===== src/rtl/image_host_pkg.sv =====
// Shared constants and types for the image host controller.
// Define FULL_RES_READOUT_EN to read back all 65536 pixels instead of the 16384-pixel downscaled result.
package image_host_pkg;
    localparam int PIX_W      = 8;
    localparam int ADDR_W     = 16;
    localparam int IMG_PIXELS = 65536;
    localparam int DS_PIXELS  = 16384;
`ifdef FULL_RES_READOUT_EN
    localparam int OUT_PIXELS = IMG_PIXELS;
`else
    localparam int OUT_PIXELS = DS_PIXELS;
`endif

    typedef enum logic [2:0] {
        ST_IDLE    = 3'd0,
        ST_LOAD    = 3'd1,
        ST_PROCESS = 3'd2,
        ST_RD_ADDR = 3'd3,
        ST_RD_WAIT = 3'd4,
        ST_RD_OUT  = 3'd5
    } state_e;

    localparam logic [1:0] MC_HOLD = 2'b00;
    localparam logic [1:0] MC_LOAD = 2'b10;
    localparam logic [1:0] MC_PROC = 2'b01;
    localparam logic [1:0] MC_READ = 2'b11;
endpackage


===== src/rtl/image_host_ctrl_if.sv =====
// Pixel-in stream, result-out stream and image-machine port of the host controller.
// master = controller side, slave = environment (source, sink and image machine).
interface image_host_ctrl_if;
    import image_host_pkg::*;

    logic              s_valid;
    logic [PIX_W-1:0]  s_data;
    logic              s_ready;

    logic              m_valid;
    logic [PIX_W-1:0]  m_data;
    logic              m_ready;
    logic              m_last;

    logic [1:0]        mc_status;
    logic [ADDR_W-1:0] mc_addr;
    logic [PIX_W-1:0]  mc_data;
    logic              mc_end_process;
    logic [PIX_W-1:0]  mc_out;

    modport master (
        input  s_valid, s_data, m_ready, mc_end_process, mc_out,
        output s_ready, m_valid, m_data, m_last, mc_status, mc_addr, mc_data
    );

    modport slave (
        output s_valid, s_data, m_ready, mc_end_process, mc_out,
        input  s_ready, m_valid, m_data, m_last, mc_status, mc_addr, mc_data
    );
endinterface


===== src/rtl/image_host_ctrl.sv =====
// Host-side sequencer: loads a 256x256 frame into the image machine, waits for processing, streams results.
// FULL_RES_READOUT_EN selects full-resolution readout (65536 pixels) instead of downscaled (16384).
module image_host_ctrl
    import image_host_pkg::*;
(
    input  logic clk,
    input  logic rst_n,
    input  logic start,
    output logic busy,
    output logic done,
    image_host_ctrl_if.master bus
);
    localparam logic [2:0] IDLE    = ST_IDLE;
    localparam logic [2:0] LOAD    = ST_LOAD;
    localparam logic [2:0] PROCESS = ST_PROCESS;
    localparam logic [2:0] RD_ADDR = ST_RD_ADDR;
    localparam logic [2:0] RD_WAIT = ST_RD_WAIT;
    localparam logic [2:0] RD_OUT  = ST_RD_OUT;

    localparam logic [ADDR_W-1:0] LOAD_LAST = ADDR_W'(IMG_PIXELS - 1);
    localparam logic [ADDR_W-1:0] OUT_LAST  = ADDR_W'(OUT_PIXELS - 1);

    logic [2:0]        state;
    logic [ADDR_W-1:0] cnt;
    logic [1:0]        mc_status_q;
    logic [ADDR_W-1:0] mc_addr_q;
    logic [PIX_W-1:0]  mc_data_q;
    logic [PIX_W-1:0]  m_data_q;
    logic              done_q;

    always_ff @(posedge clk or negedge rst_n) begin
        if (!rst_n) begin
            state       <= IDLE;
            cnt         <= '0;
            mc_status_q <= MC_HOLD;
            mc_addr_q   <= '0;
            mc_data_q   <= '0;
            m_data_q    <= '0;
            done_q      <= 1'b0;
        end else begin
            done_q <= 1'b0;
            case (state)
                IDLE: begin
                    mc_status_q <= MC_HOLD;
                    if (start) begin
                        state <= LOAD;
                        cnt   <= '0;
                    end
                end
                // s_ready is high throughout LOAD, so s_valid alone is the handshake.
                LOAD: begin
                    if (bus.s_valid) begin
                        mc_status_q <= MC_LOAD;
                        mc_addr_q   <= cnt;
                        mc_data_q   <= bus.s_data;
                        cnt         <= cnt + 1'b1;
                        if (cnt == LOAD_LAST) state <= PROCESS;
                    end else begin
                        mc_status_q <= MC_HOLD;
                    end
                end
                PROCESS: begin
                    mc_status_q <= MC_PROC;
                    if (bus.mc_end_process) begin
                        state       <= RD_ADDR;
                        mc_status_q <= MC_READ;
                        mc_addr_q   <= cnt;
                    end
                end
                RD_ADDR: state <= RD_WAIT;
                // mc_addr has been stable for two edges by the time mc_out is captured here.
                RD_WAIT: begin
                    m_data_q <= bus.mc_out;
                    state    <= RD_OUT;
                end
                RD_OUT: begin
                    if (bus.m_ready) begin
                        if (cnt == OUT_LAST) begin
                            state       <= IDLE;
                            cnt         <= '0;
                            done_q      <= 1'b1;
                            mc_status_q <= MC_HOLD;
                        end else begin
                            cnt       <= cnt + 1'b1;
                            mc_addr_q <= cnt + 1'b1;
                            state     <= RD_ADDR;
                        end
                    end
                end
                default: state <= IDLE;
            endcase
        end
    end

    assign busy          = (state != IDLE);
    assign done          = done_q;
    assign bus.s_ready   = (state == LOAD);
    assign bus.m_valid   = (state == RD_OUT);
    assign bus.m_last    = (state == RD_OUT) && (cnt == OUT_LAST);
    assign bus.m_data    = m_data_q;
    assign bus.mc_status = mc_status_q;
    assign bus.mc_addr   = mc_addr_q;
    assign bus.mc_data   = mc_data_q;
endmodule


===== src/flat_wrapper.sv =====
// flat-port wrapper written by rule: the top's interface ports become plain ports
module image_host_ctrl_flat import image_host_pkg::*;
  (clk, rst_n, start, busy, done, bus_s_valid, bus_s_data, bus_m_ready, bus_mc_end_process, bus_mc_out, bus_s_ready, bus_m_valid, bus_m_data, bus_m_last, bus_mc_status, bus_mc_addr, bus_mc_data);
  image_host_ctrl_if bus_i ();
  input  logic clk;
  input  logic rst_n;
  input  logic start;
  output logic busy;
  output logic done;
  input wire logic [$bits(bus_i.s_valid)-1:0] bus_s_valid;
  input wire logic [$bits(bus_i.s_data)-1:0] bus_s_data;
  input wire logic [$bits(bus_i.m_ready)-1:0] bus_m_ready;
  input wire logic [$bits(bus_i.mc_end_process)-1:0] bus_mc_end_process;
  input wire logic [$bits(bus_i.mc_out)-1:0] bus_mc_out;
  output wire logic [$bits(bus_i.s_ready)-1:0] bus_s_ready;
  output wire logic [$bits(bus_i.m_valid)-1:0] bus_m_valid;
  output wire logic [$bits(bus_i.m_data)-1:0] bus_m_data;
  output wire logic [$bits(bus_i.m_last)-1:0] bus_m_last;
  output wire logic [$bits(bus_i.mc_status)-1:0] bus_mc_status;
  output wire logic [$bits(bus_i.mc_addr)-1:0] bus_mc_addr;
  output wire logic [$bits(bus_i.mc_data)-1:0] bus_mc_data;
  assign bus_i.s_valid = bus_s_valid;
  assign bus_i.s_data = bus_s_data;
  assign bus_i.m_ready = bus_m_ready;
  assign bus_i.mc_end_process = bus_mc_end_process;
  assign bus_i.mc_out = bus_mc_out;
  assign bus_s_ready = bus_i.s_ready;
  assign bus_m_valid = bus_i.m_valid;
  assign bus_m_data = bus_i.m_data;
  assign bus_m_last = bus_i.m_last;
  assign bus_mc_status = bus_i.mc_status;
  assign bus_mc_addr = bus_i.mc_addr;
  assign bus_mc_data = bus_i.mc_data;
  image_host_ctrl u_core (.clk(clk), .rst_n(rst_n), .start(start), .busy(busy), .done(done), .bus(bus_i));
endmodule

===== config.mk =====
export PLATFORM = ihp-sg13g2
export DESIGN_NAME = image_host_ctrl_flat
export DESIGN_NICKNAME = d
export VERILOG_FILES = /design/src/rtl/image_host_pkg.sv /design/src/rtl/image_host_ctrl_if.sv /design/src/rtl/image_host_ctrl.sv /design/src/flat_wrapper.sv
export SDC_FILE = /design/constraint.sdc
export NUM_CORES = 1
export LEC_CHECK = 0
export BUFFER_PORTS_ARGS = -buffer_cell sg13g2_buf_2
export CORE_ASPECT_RATIO = 2
export CORE_MARGIN = 24
export CORE_UTILIZATION = 45
export CTS_CLUSTER_DIAMETER = 30
export DETAILED_ROUTE_END_ITERATION = 8
export PLACE_DENSITY = 0.76
export SYNTH_ARGS = -nofsm -noshare
export SYNTH_HDL_FRONTEND = slang
export SYNTH_SLANG_ARGS = --single-unit

===== constraint.sdc =====
create_clock -name clk -period 3.2 [get_ports clk]
set_clock_uncertainty 0.05 [all_clocks]
set_input_delay 0.32 -clock clk [delete_from_list [all_inputs] [get_ports clk]]
set_output_delay 0.32 -clock clk [all_outputs]
set_load 0.005 [all_outputs]

==> results of run 1 <==
## registers in the layout (all words and copies together), names as in the netlist
register,cells
u_core.bus.m_data,8
u_core.state,3
u_core.bus.mc_status,2
u_core.cnt,16
u_core.bus.mc_data,8
u_core.bus.mc_addr,16
u_core.done,1
## cell families after synthesis
family                    after synthesis
and+or+nand+nor                       107
AOI/OAI and AO/OA                      70
DFF                                    54
buffers and inverters                  22
muxes                                  20
xor gates and xnor gates               10
## worst max-delay path: stages, from the launching register on
cell and delay (ps):
dfrbpq_1 230, nand4_1 400, nor2_1 380, nor2b_1 170, buf_2 90
## per-stage QoR
| stage | setup slack, ps | hold WS, ps | utilization (%) | cells | area, µm² |
|---|---|---|---|---|---|
| after global placement | 1521 | 238.3 | 50.44 | 348 | 5568 |
| final | 1378 | 246.5 | 52.47 | 359 | 5792 |
| after floorplan | 1994 | 235.8 | - | 283 | 5071 |
| after CTS | 1376 | 249.9 | 52.47 | 359 | 5792 |
| after global routing | 1213 | 261.7 | 52.47 | 359 | 5792 |
| after detailed placement | 1500 | 239.0 | 50.44 | 348 | 5568 |
## cell usage in the layout (no fill, tap or decap)
master	instances
a22oi_1	4
nand3_1	15
nor4_2	2
nor4_1	1
nand2b_1	5
and2_1	9
nand4_1	4
nor2b_1	5
and4_1	1
buf_2	60
xnor2_1	3
buf_8	9
and3_1	5
nor2_1	18
nor3_1	4
a21oi_2	1
dfrbpq_1	54
nand2_1	23
mux2_1	20
nor3_2	3
o21ai_1	31
a221oi_1	4
nor2_2	10
a21oi_1	26
inv_1	9
a21o_1	3
a21o_2	1
nand3b_1	2
xor2_1	7
buf_1	20
## worst min-delay path by stage
stage	start	endpoint	slack (ps)	cells after the start
4_1_cts	u_core.bus.mc_addr[5]	u_core.bus.mc_addr[5]	250	2
3_5_place_dp	u_core.bus.mc_addr[5]	u_core.bus.mc_addr[5]	240	2
2_1_floorplan	u_core.bus.mc_addr[10]	u_core.bus.mc_addr[10]	240	2
6_report	u_core.bus.mc_addr[10]	u_core.bus.mc_addr[10]	250	2
5_1_grt	bus_s_data[2]	u_core.bus.mc_data[2]	260	2
3_3_place_gp	u_core.bus.mc_addr[8]	u_core.bus.mc_addr[8]	240	2
## cell type report
type | instances | area (µm²)
Sequential cell | 54 | 2645
Multi-Input combinational cell | 207 | 2195
Inverter | 7 | 38.10
Timing Repair Buffer | 80 | 689.5
Clock buffer | 9 | 212.3
Fill cell | 640 | 5247
Clock inverter | 2 | 10.89
## power by group through the flow
stage	clock network (mW)	registers [mW]	logic [mW]
floorplan	0	1.03	0.0749
global placement	0	1.03	0.124
detailed placement	0	1.04	0.125
CTS	0.374	1.03	0.127
global route	0.399	1.03	0.140
finish	0.366	1.03	0.124
## cells in the mapped netlist, types with 5 or more instances
library cell	count	area share (%)
inv_1	7	0.75
nand3_1	15	2.7
a21oi_1	26	4.7
and2_1	9	1.6
nor2_1	18	2.6
o21ai_1	31	5.5
dfrbpq_1	54	52
nor2_2	10	2.1
xor2_1	7	2.0
nand2_1	23	3.3
buf_1	5	0.72
mux2_1	20	7.2
nor2b_1	5	0.89
nand2b_1	5	0.89
and3_1	5	1.3
## per-layer routing
layer,up-vias,routed length [µm]
Metal1,1189,-
Metal2,1050,6083
Metal3,91,3487
Metal4,0,694
Metal5,-,0
==> results.py, run 1 <==
metrics = {
    "critical_path": {
        "r2r-start": "u_core.cnt[2]",
        "critPathArrivalTime_ps": 1450,
        "rr_worst_depth": 6,
        "rrSetupSlack_ps": 1480,
        "crit_required_ps": 2830,
        "path_max_fanout": 7,
        "critical_path.startpoint": "u_core.cnt[2]",
        "timing.rr.end": "u_core.bus.mc_addr[7]",
        "path_class": "reg2out",
        "crit_path_end": "bus_m_last",
        "crit_path_end_kind": "output pin",
        "critPathLaunchType": "flop",
    },
    "floorplanning": {
        "die_area_um2": 24380,
        "start_util_pct": 45.94,
        "die_h_um": 198.1,
        "nWellTaps": 0,
        "rows": 39,
        "pin_count": 61,
        "fp.dieW_um": 123.1,
        "core_um2": 11040,
    },
    "yosys": {
        "syn_inst": 283,
        "ys_warn_count": 1,
        "synthSimpleGateAreaFrac_pct": 19.75,
        "ys.flop_type": "dfrbpq_1",
        "synth_comb_area_leader": "simple AND/OR/NAND/NOR gates",
        "ys_types": 31,
        "syn-num-nets": 305,
        "syn_area_um2": 5071,
        "synth-seq-cells": 54,
        "synth_xor_xnor_area_share_pct": 2.862,
        "synth_compound_area_share_pct": 13.52,
        "synth.area.mux_share_pct": 7.156,
        "synth_seq_area_share_pct": 52.17,
        "avgSynthCellArea_um2": 17.92,
    },
    "timing": {
        "final_max_slew_viol_count": 0,
        "fin_crit_sh_pct": 56.94,
        "max-slew-margin-rel_pct": 82.71,
        "hold_viol": 0,
        "rsz0062_at_grt": "no",
        "tightest_slew_ps": 433.4,
        "finalSetupViolCount": 0,
        "drv_fanout": 0,
        "tns_ps": 0,
        "max_freq_ghz": 0.5488,
        "min_period_ps": 1822,
    },
    "global_route": {
        "top_usage_layer": "Metal2",
        "antenna_found_initial": 0,
        "grt_usage_pct": 5.871,
        "use_metal3_pct": 6.648,
        "overflow": 0,
        "grt_max_degree": 9,
        "use_metal2_pct": 18.28,
        "grt_pass1_vias": 2201,
        "grt_pass1_wl_um": 15620,
        "grtUsagemetal4_pct": 0.1343,
    },
    "power": {
        "p_int_mw": 1.258,
        "power_density_nw_per_um2": 262.1,
        "p_sw_share_pct": 17.10,
        "peakVddDrop_mv": 1.419,
        "power_frac_clock_pct": 24.1,
        "seqPwrFrac_pct": 67.7,
        "p_comb_share_pct": 8.2,
        "power_switching_mw": 0.2595,
        "fin_total_pwr_mw": 1.518,
        "p_leak_nw": 354.2,
    },
    "hold_path": {
        "hold_path_class": "reg2reg",
    },
    "clocking": {
        "ctsResizeCount": 0,
        "cts_max_path_buffers": 2,
        "holdBufCountCts": 0,
        "cts-root-buf": "buf_8",
        "cts_tree": "built",
        "clock-sinks": 54,
        "cts_max_level": 3,
        "cts.clk_slew.worst_paths_ps": 30,
        "clkLatencyLatePin_ps": 180,
        "postCtsSetupBuffers": 0,
        "numCtsBuffers": 9,
    },
    "drt": {
        "vias": 2330,
        "wire_per_inst_um": 28.60,
        "vias_per_cell": 6.490,
        "firstDrtPassIters": 4,
        "wirelength_um": 10270,
        "drtIter0Drc": 241,
        "drc": 0,
        "ant_nets": 0,
    },
    "layout": {
        "drive_gt1_share_pct": 23.96,
        "syn2layout_area_growth_pct": 14.20,
        "nets": 381,
        "antennaDiodeCount": 0,
    },
    "flow_run": {
        "drv_cap": 0,
    },
    "placement": {
        "port_buffers": 60,
        "dp_hpwl_um": 8290,
        "place_congestion": 0.5022,
    },
    "outcome": {
        "status": "finished, final reports clean",
    },
}
(Power assumes the default switching activity.)
==> inputs of run 2 (changes only) <==
--- a/config.mk
+++ b/config.mk
@@ -11,7 +11,7 @@
 export CORE_UTILIZATION = 45
 export CTS_CLUSTER_DIAMETER = 30
 export DETAILED_ROUTE_END_ITERATION = 8
-export PLACE_DENSITY = 0.76
+export PLACE_DENSITY = 0.79
 export SYNTH_ARGS = -nofsm -noshare
 export SYNTH_HDL_FRONTEND = slang
 export SYNTH_SLANG_ARGS = --single-unit
==> constraint.sdc (replaced) <==
create_clock -name clk -period 1.5 [get_ports clk]
set_clock_uncertainty 0.05 [all_clocks]
set_input_delay 0.15 -clock clk [delete_from_list [all_inputs] [get_ports clk]]
set_output_delay 0.15 -clock clk [all_outputs]
set_load 0.005 [all_outputs]
==> run 2 against run 1 <==
Clock power is 110% higher. Critical path depth up 1. Sequential cell count is the same. Critical path type unchanged. Critical endpoint unchanged. Largest power group unchanged.
==> results.py, run 2 (same netlist as run 1, synthesis figures left out) <==
metrics = {
    "floorplanning": {
        "fp.dieW_um": 123.1,
        "die_area_um2": 24380,
        "core_um2": 11040,
        "die_h_um": 198.1,
        "start_util_pct": 45.94,
        "pin_count": 61,
        "rows": 39,
        "nWellTaps": 0,
    },
    "global_route": {
        "antenna_found_initial": 0,
        "grt_pass1_vias": 2300,
        "grt_max_degree": 9,
        "grt_usage_pct": 6.222,
        "overflow": 0,
        "grt_pass1_wl_um": 16580,
    },
    "timing": {
        "max_freq_ghz": 0.7243,
        "whs_ps": 109.3,
        "min_period_ps": 1381,
        "hold_viol": 0,
        "fin_crit_sh_pct": 92.04,
        "tightest_slew_ps": 357.1,
        "drv_fanout": 0,
        "final_max_slew_viol_count": 0,
        "max-slew-margin-rel_pct": 85.76,
        "finalSetupViolCount": 0,
    },
    "clocking": {
        "cts_max_path_buffers": 2,
        "cts-root-buf": "buf_8",
        "cts_max_level": 3,
        "clock-sinks": 54,
        "clkLatencyLatePin_ps": 180,
        "cts.clk_slew.worst_paths_ps": 30,
        "numCtsBuffers": 9,
        "cts_tree": "built",
    },
    "drt": {
        "ant_nets": 0,
        "drc": 0,
        "wire_per_inst_um": 28.32,
        "wl_metal3_um": 3634,
        "wl_metal4_um": 736,
        "drtIter0Drc": 201,
        "firstDrtPassIters": 4,
        "wirelength_um": 10820,
        "vias": 2431,
        "vias_per_cell": 6.364,
        "wl_metal2_um": 6449,
    },
    "power": {
        "p_comb_share_pct": 9.2,
        "power_frac_clock_pct": 24.1,
        "seqPwrFrac_pct": 66.7,
        "power_switching_mw": 0.5678,
        "p_int_mw": 2.695,
        "p_leak_nw": 343.0,
        "p_sw_share_pct": 17.40,
        "peakVddDrop_mv": 6.252,
        "power_density_nw_per_um2": 542.9,
    },
    "layout": {
        "antennaDiodeCount": 0,
        "nets": 404,
        "syn2layout_area_growth_pct": 18.53,
        "final.fill_count": 639,
        "drive_gt1_share_pct": 25.13,
        "stdcell_area_um2": 6011,
        "final_util_pct": 54.45,
        "mostFrequentLayoutCells": "buf_2, dfrbpq_1, buf_1, o21ai_1, a21oi_1",
        "layout_commonest_cell": "buf_2",
    },
    "placement": {
        "place_congestion": 0.5018,
        "port_buffers": 60,
        "dp_hpwl_um": 8754,
        "placed_cell_area_um2": 5759,
    },
    "critical_path": {
        "crit_required_ps": 1300,
        "cp_slowest_stage_delay_ps": 230,
        "path_max_fanout": 7,
        "path_class": "reg2out",
        "crit_buf_inv": 2,
        "crit_path_end_kind": "output pin",
        "critPathTopFamily": "simple AND/OR/NAND/NOR gates",
        "critPathArrivalTime_ps": 1180,
        "cp_slowest_cell": "dfrbpq_1",
        "critPathLaunchType": "flop",
        "path_cells": "nand4_1 -> buf_1 -> nor2_2 -> nor2b_1 -> buf_2",
    },
    "outcome": {
        "status": "finished, final reports clean",
    },
    "flow_run": {
        "drv_cap": 0,
    },
    "hold_path": {
        "hold_path_class": "in2reg",
    },
}
==> run 2: what timing repair did <==
action | in CTS | in global routing
setup buffers | 0 | 2
endpoints found under the hold margin | 0 | 0
hold buffers | 0 | 0
gates resized for setup | 0 | 2
setup endpoints to repair | 0 | 2
==> run 2: worst paths after layout <==
| kind | from | to | slack [ps] | depth (start not counted) |
|---|---|---|---|---|
| max reg2reg | u_core.cnt[3] | u_core.bus.mc_addr[12] | 120 | 7 |
| max | u_core.cnt[3] | bus_m_last | 120 | 5 |
| min | bus_s_data[5] | u_core.bus.mc_data[5] | 110 | 2 |
| min in group asynchronous | rst_n | u_core.bus.mc_data[2] | 310 | 2 |
| max in group asynchronous | rst_n | u_core.bus.mc_data[7] | 800 | 3 |
| min reg2reg | u_core.bus.mc_addr[10] | u_core.bus.mc_addr[10] | 250 | 2 |
==> run 2: worst reg2reg max path, stage by stage (launching register included) <==
cell and delay, ps:
dfrbpq_1 230, nand4_1 140, buf_1 190, nor3_2 180
buf_1 170, nand3_1 110, xor2_1 120, a21oi_1 80
==> run 2: power by group through the flow <==
stage	Combinational, mW	Clock [mW]	Sequential, mW
2_1_floorplan	0.160	0	2.19
3_3_place_gp	0.295	0	2.19
3_5_place_dp	0.303	0	2.19
4_1_cts	0.306	0.806	2.18
5_1_grt	0.334	0.852	2.19
6_report	0.301	0.785	2.18
==> run 2: layout make-up <==
| cell class | instances | area (µm²) | area share, % |
|---|---|---|---|
| clock inverter | 2 | 10.89 | 0.1811 |
| sequential | 54 | 2645 | 44.01 |
| timing repair buffer | 103 | 901.8 | 15.00 |
| inverter | 7 | 38.10 | 0.6339 |
| multi-input combinational | 207 | 2203 | 36.64 |
| clock buffer | 9 | 212.3 | 3.532 |
==> run 2: through the flow <==
step                      TNS, ps  instances  setup slack, ps  total power [mW]
after floorplan                 0        283            294.2             2.347
after global placement          0        369            151.8             2.484
after detailed placement        0        369            144.6             2.498
after CTS                       0        380            16.10             3.288
after global routing       -3.752        382           -3.752             3.374
final                           0        382            119.4             3.263
==> run 2: layer usage <==
layer	global-route usage (%)	share of wire, %	vias up
Metal3	6.963	34	83
Metal4	0.1534	6.8	0
Metal1	-	-	1236
Metal5	0	0	-
Metal2	19.47	60	1112
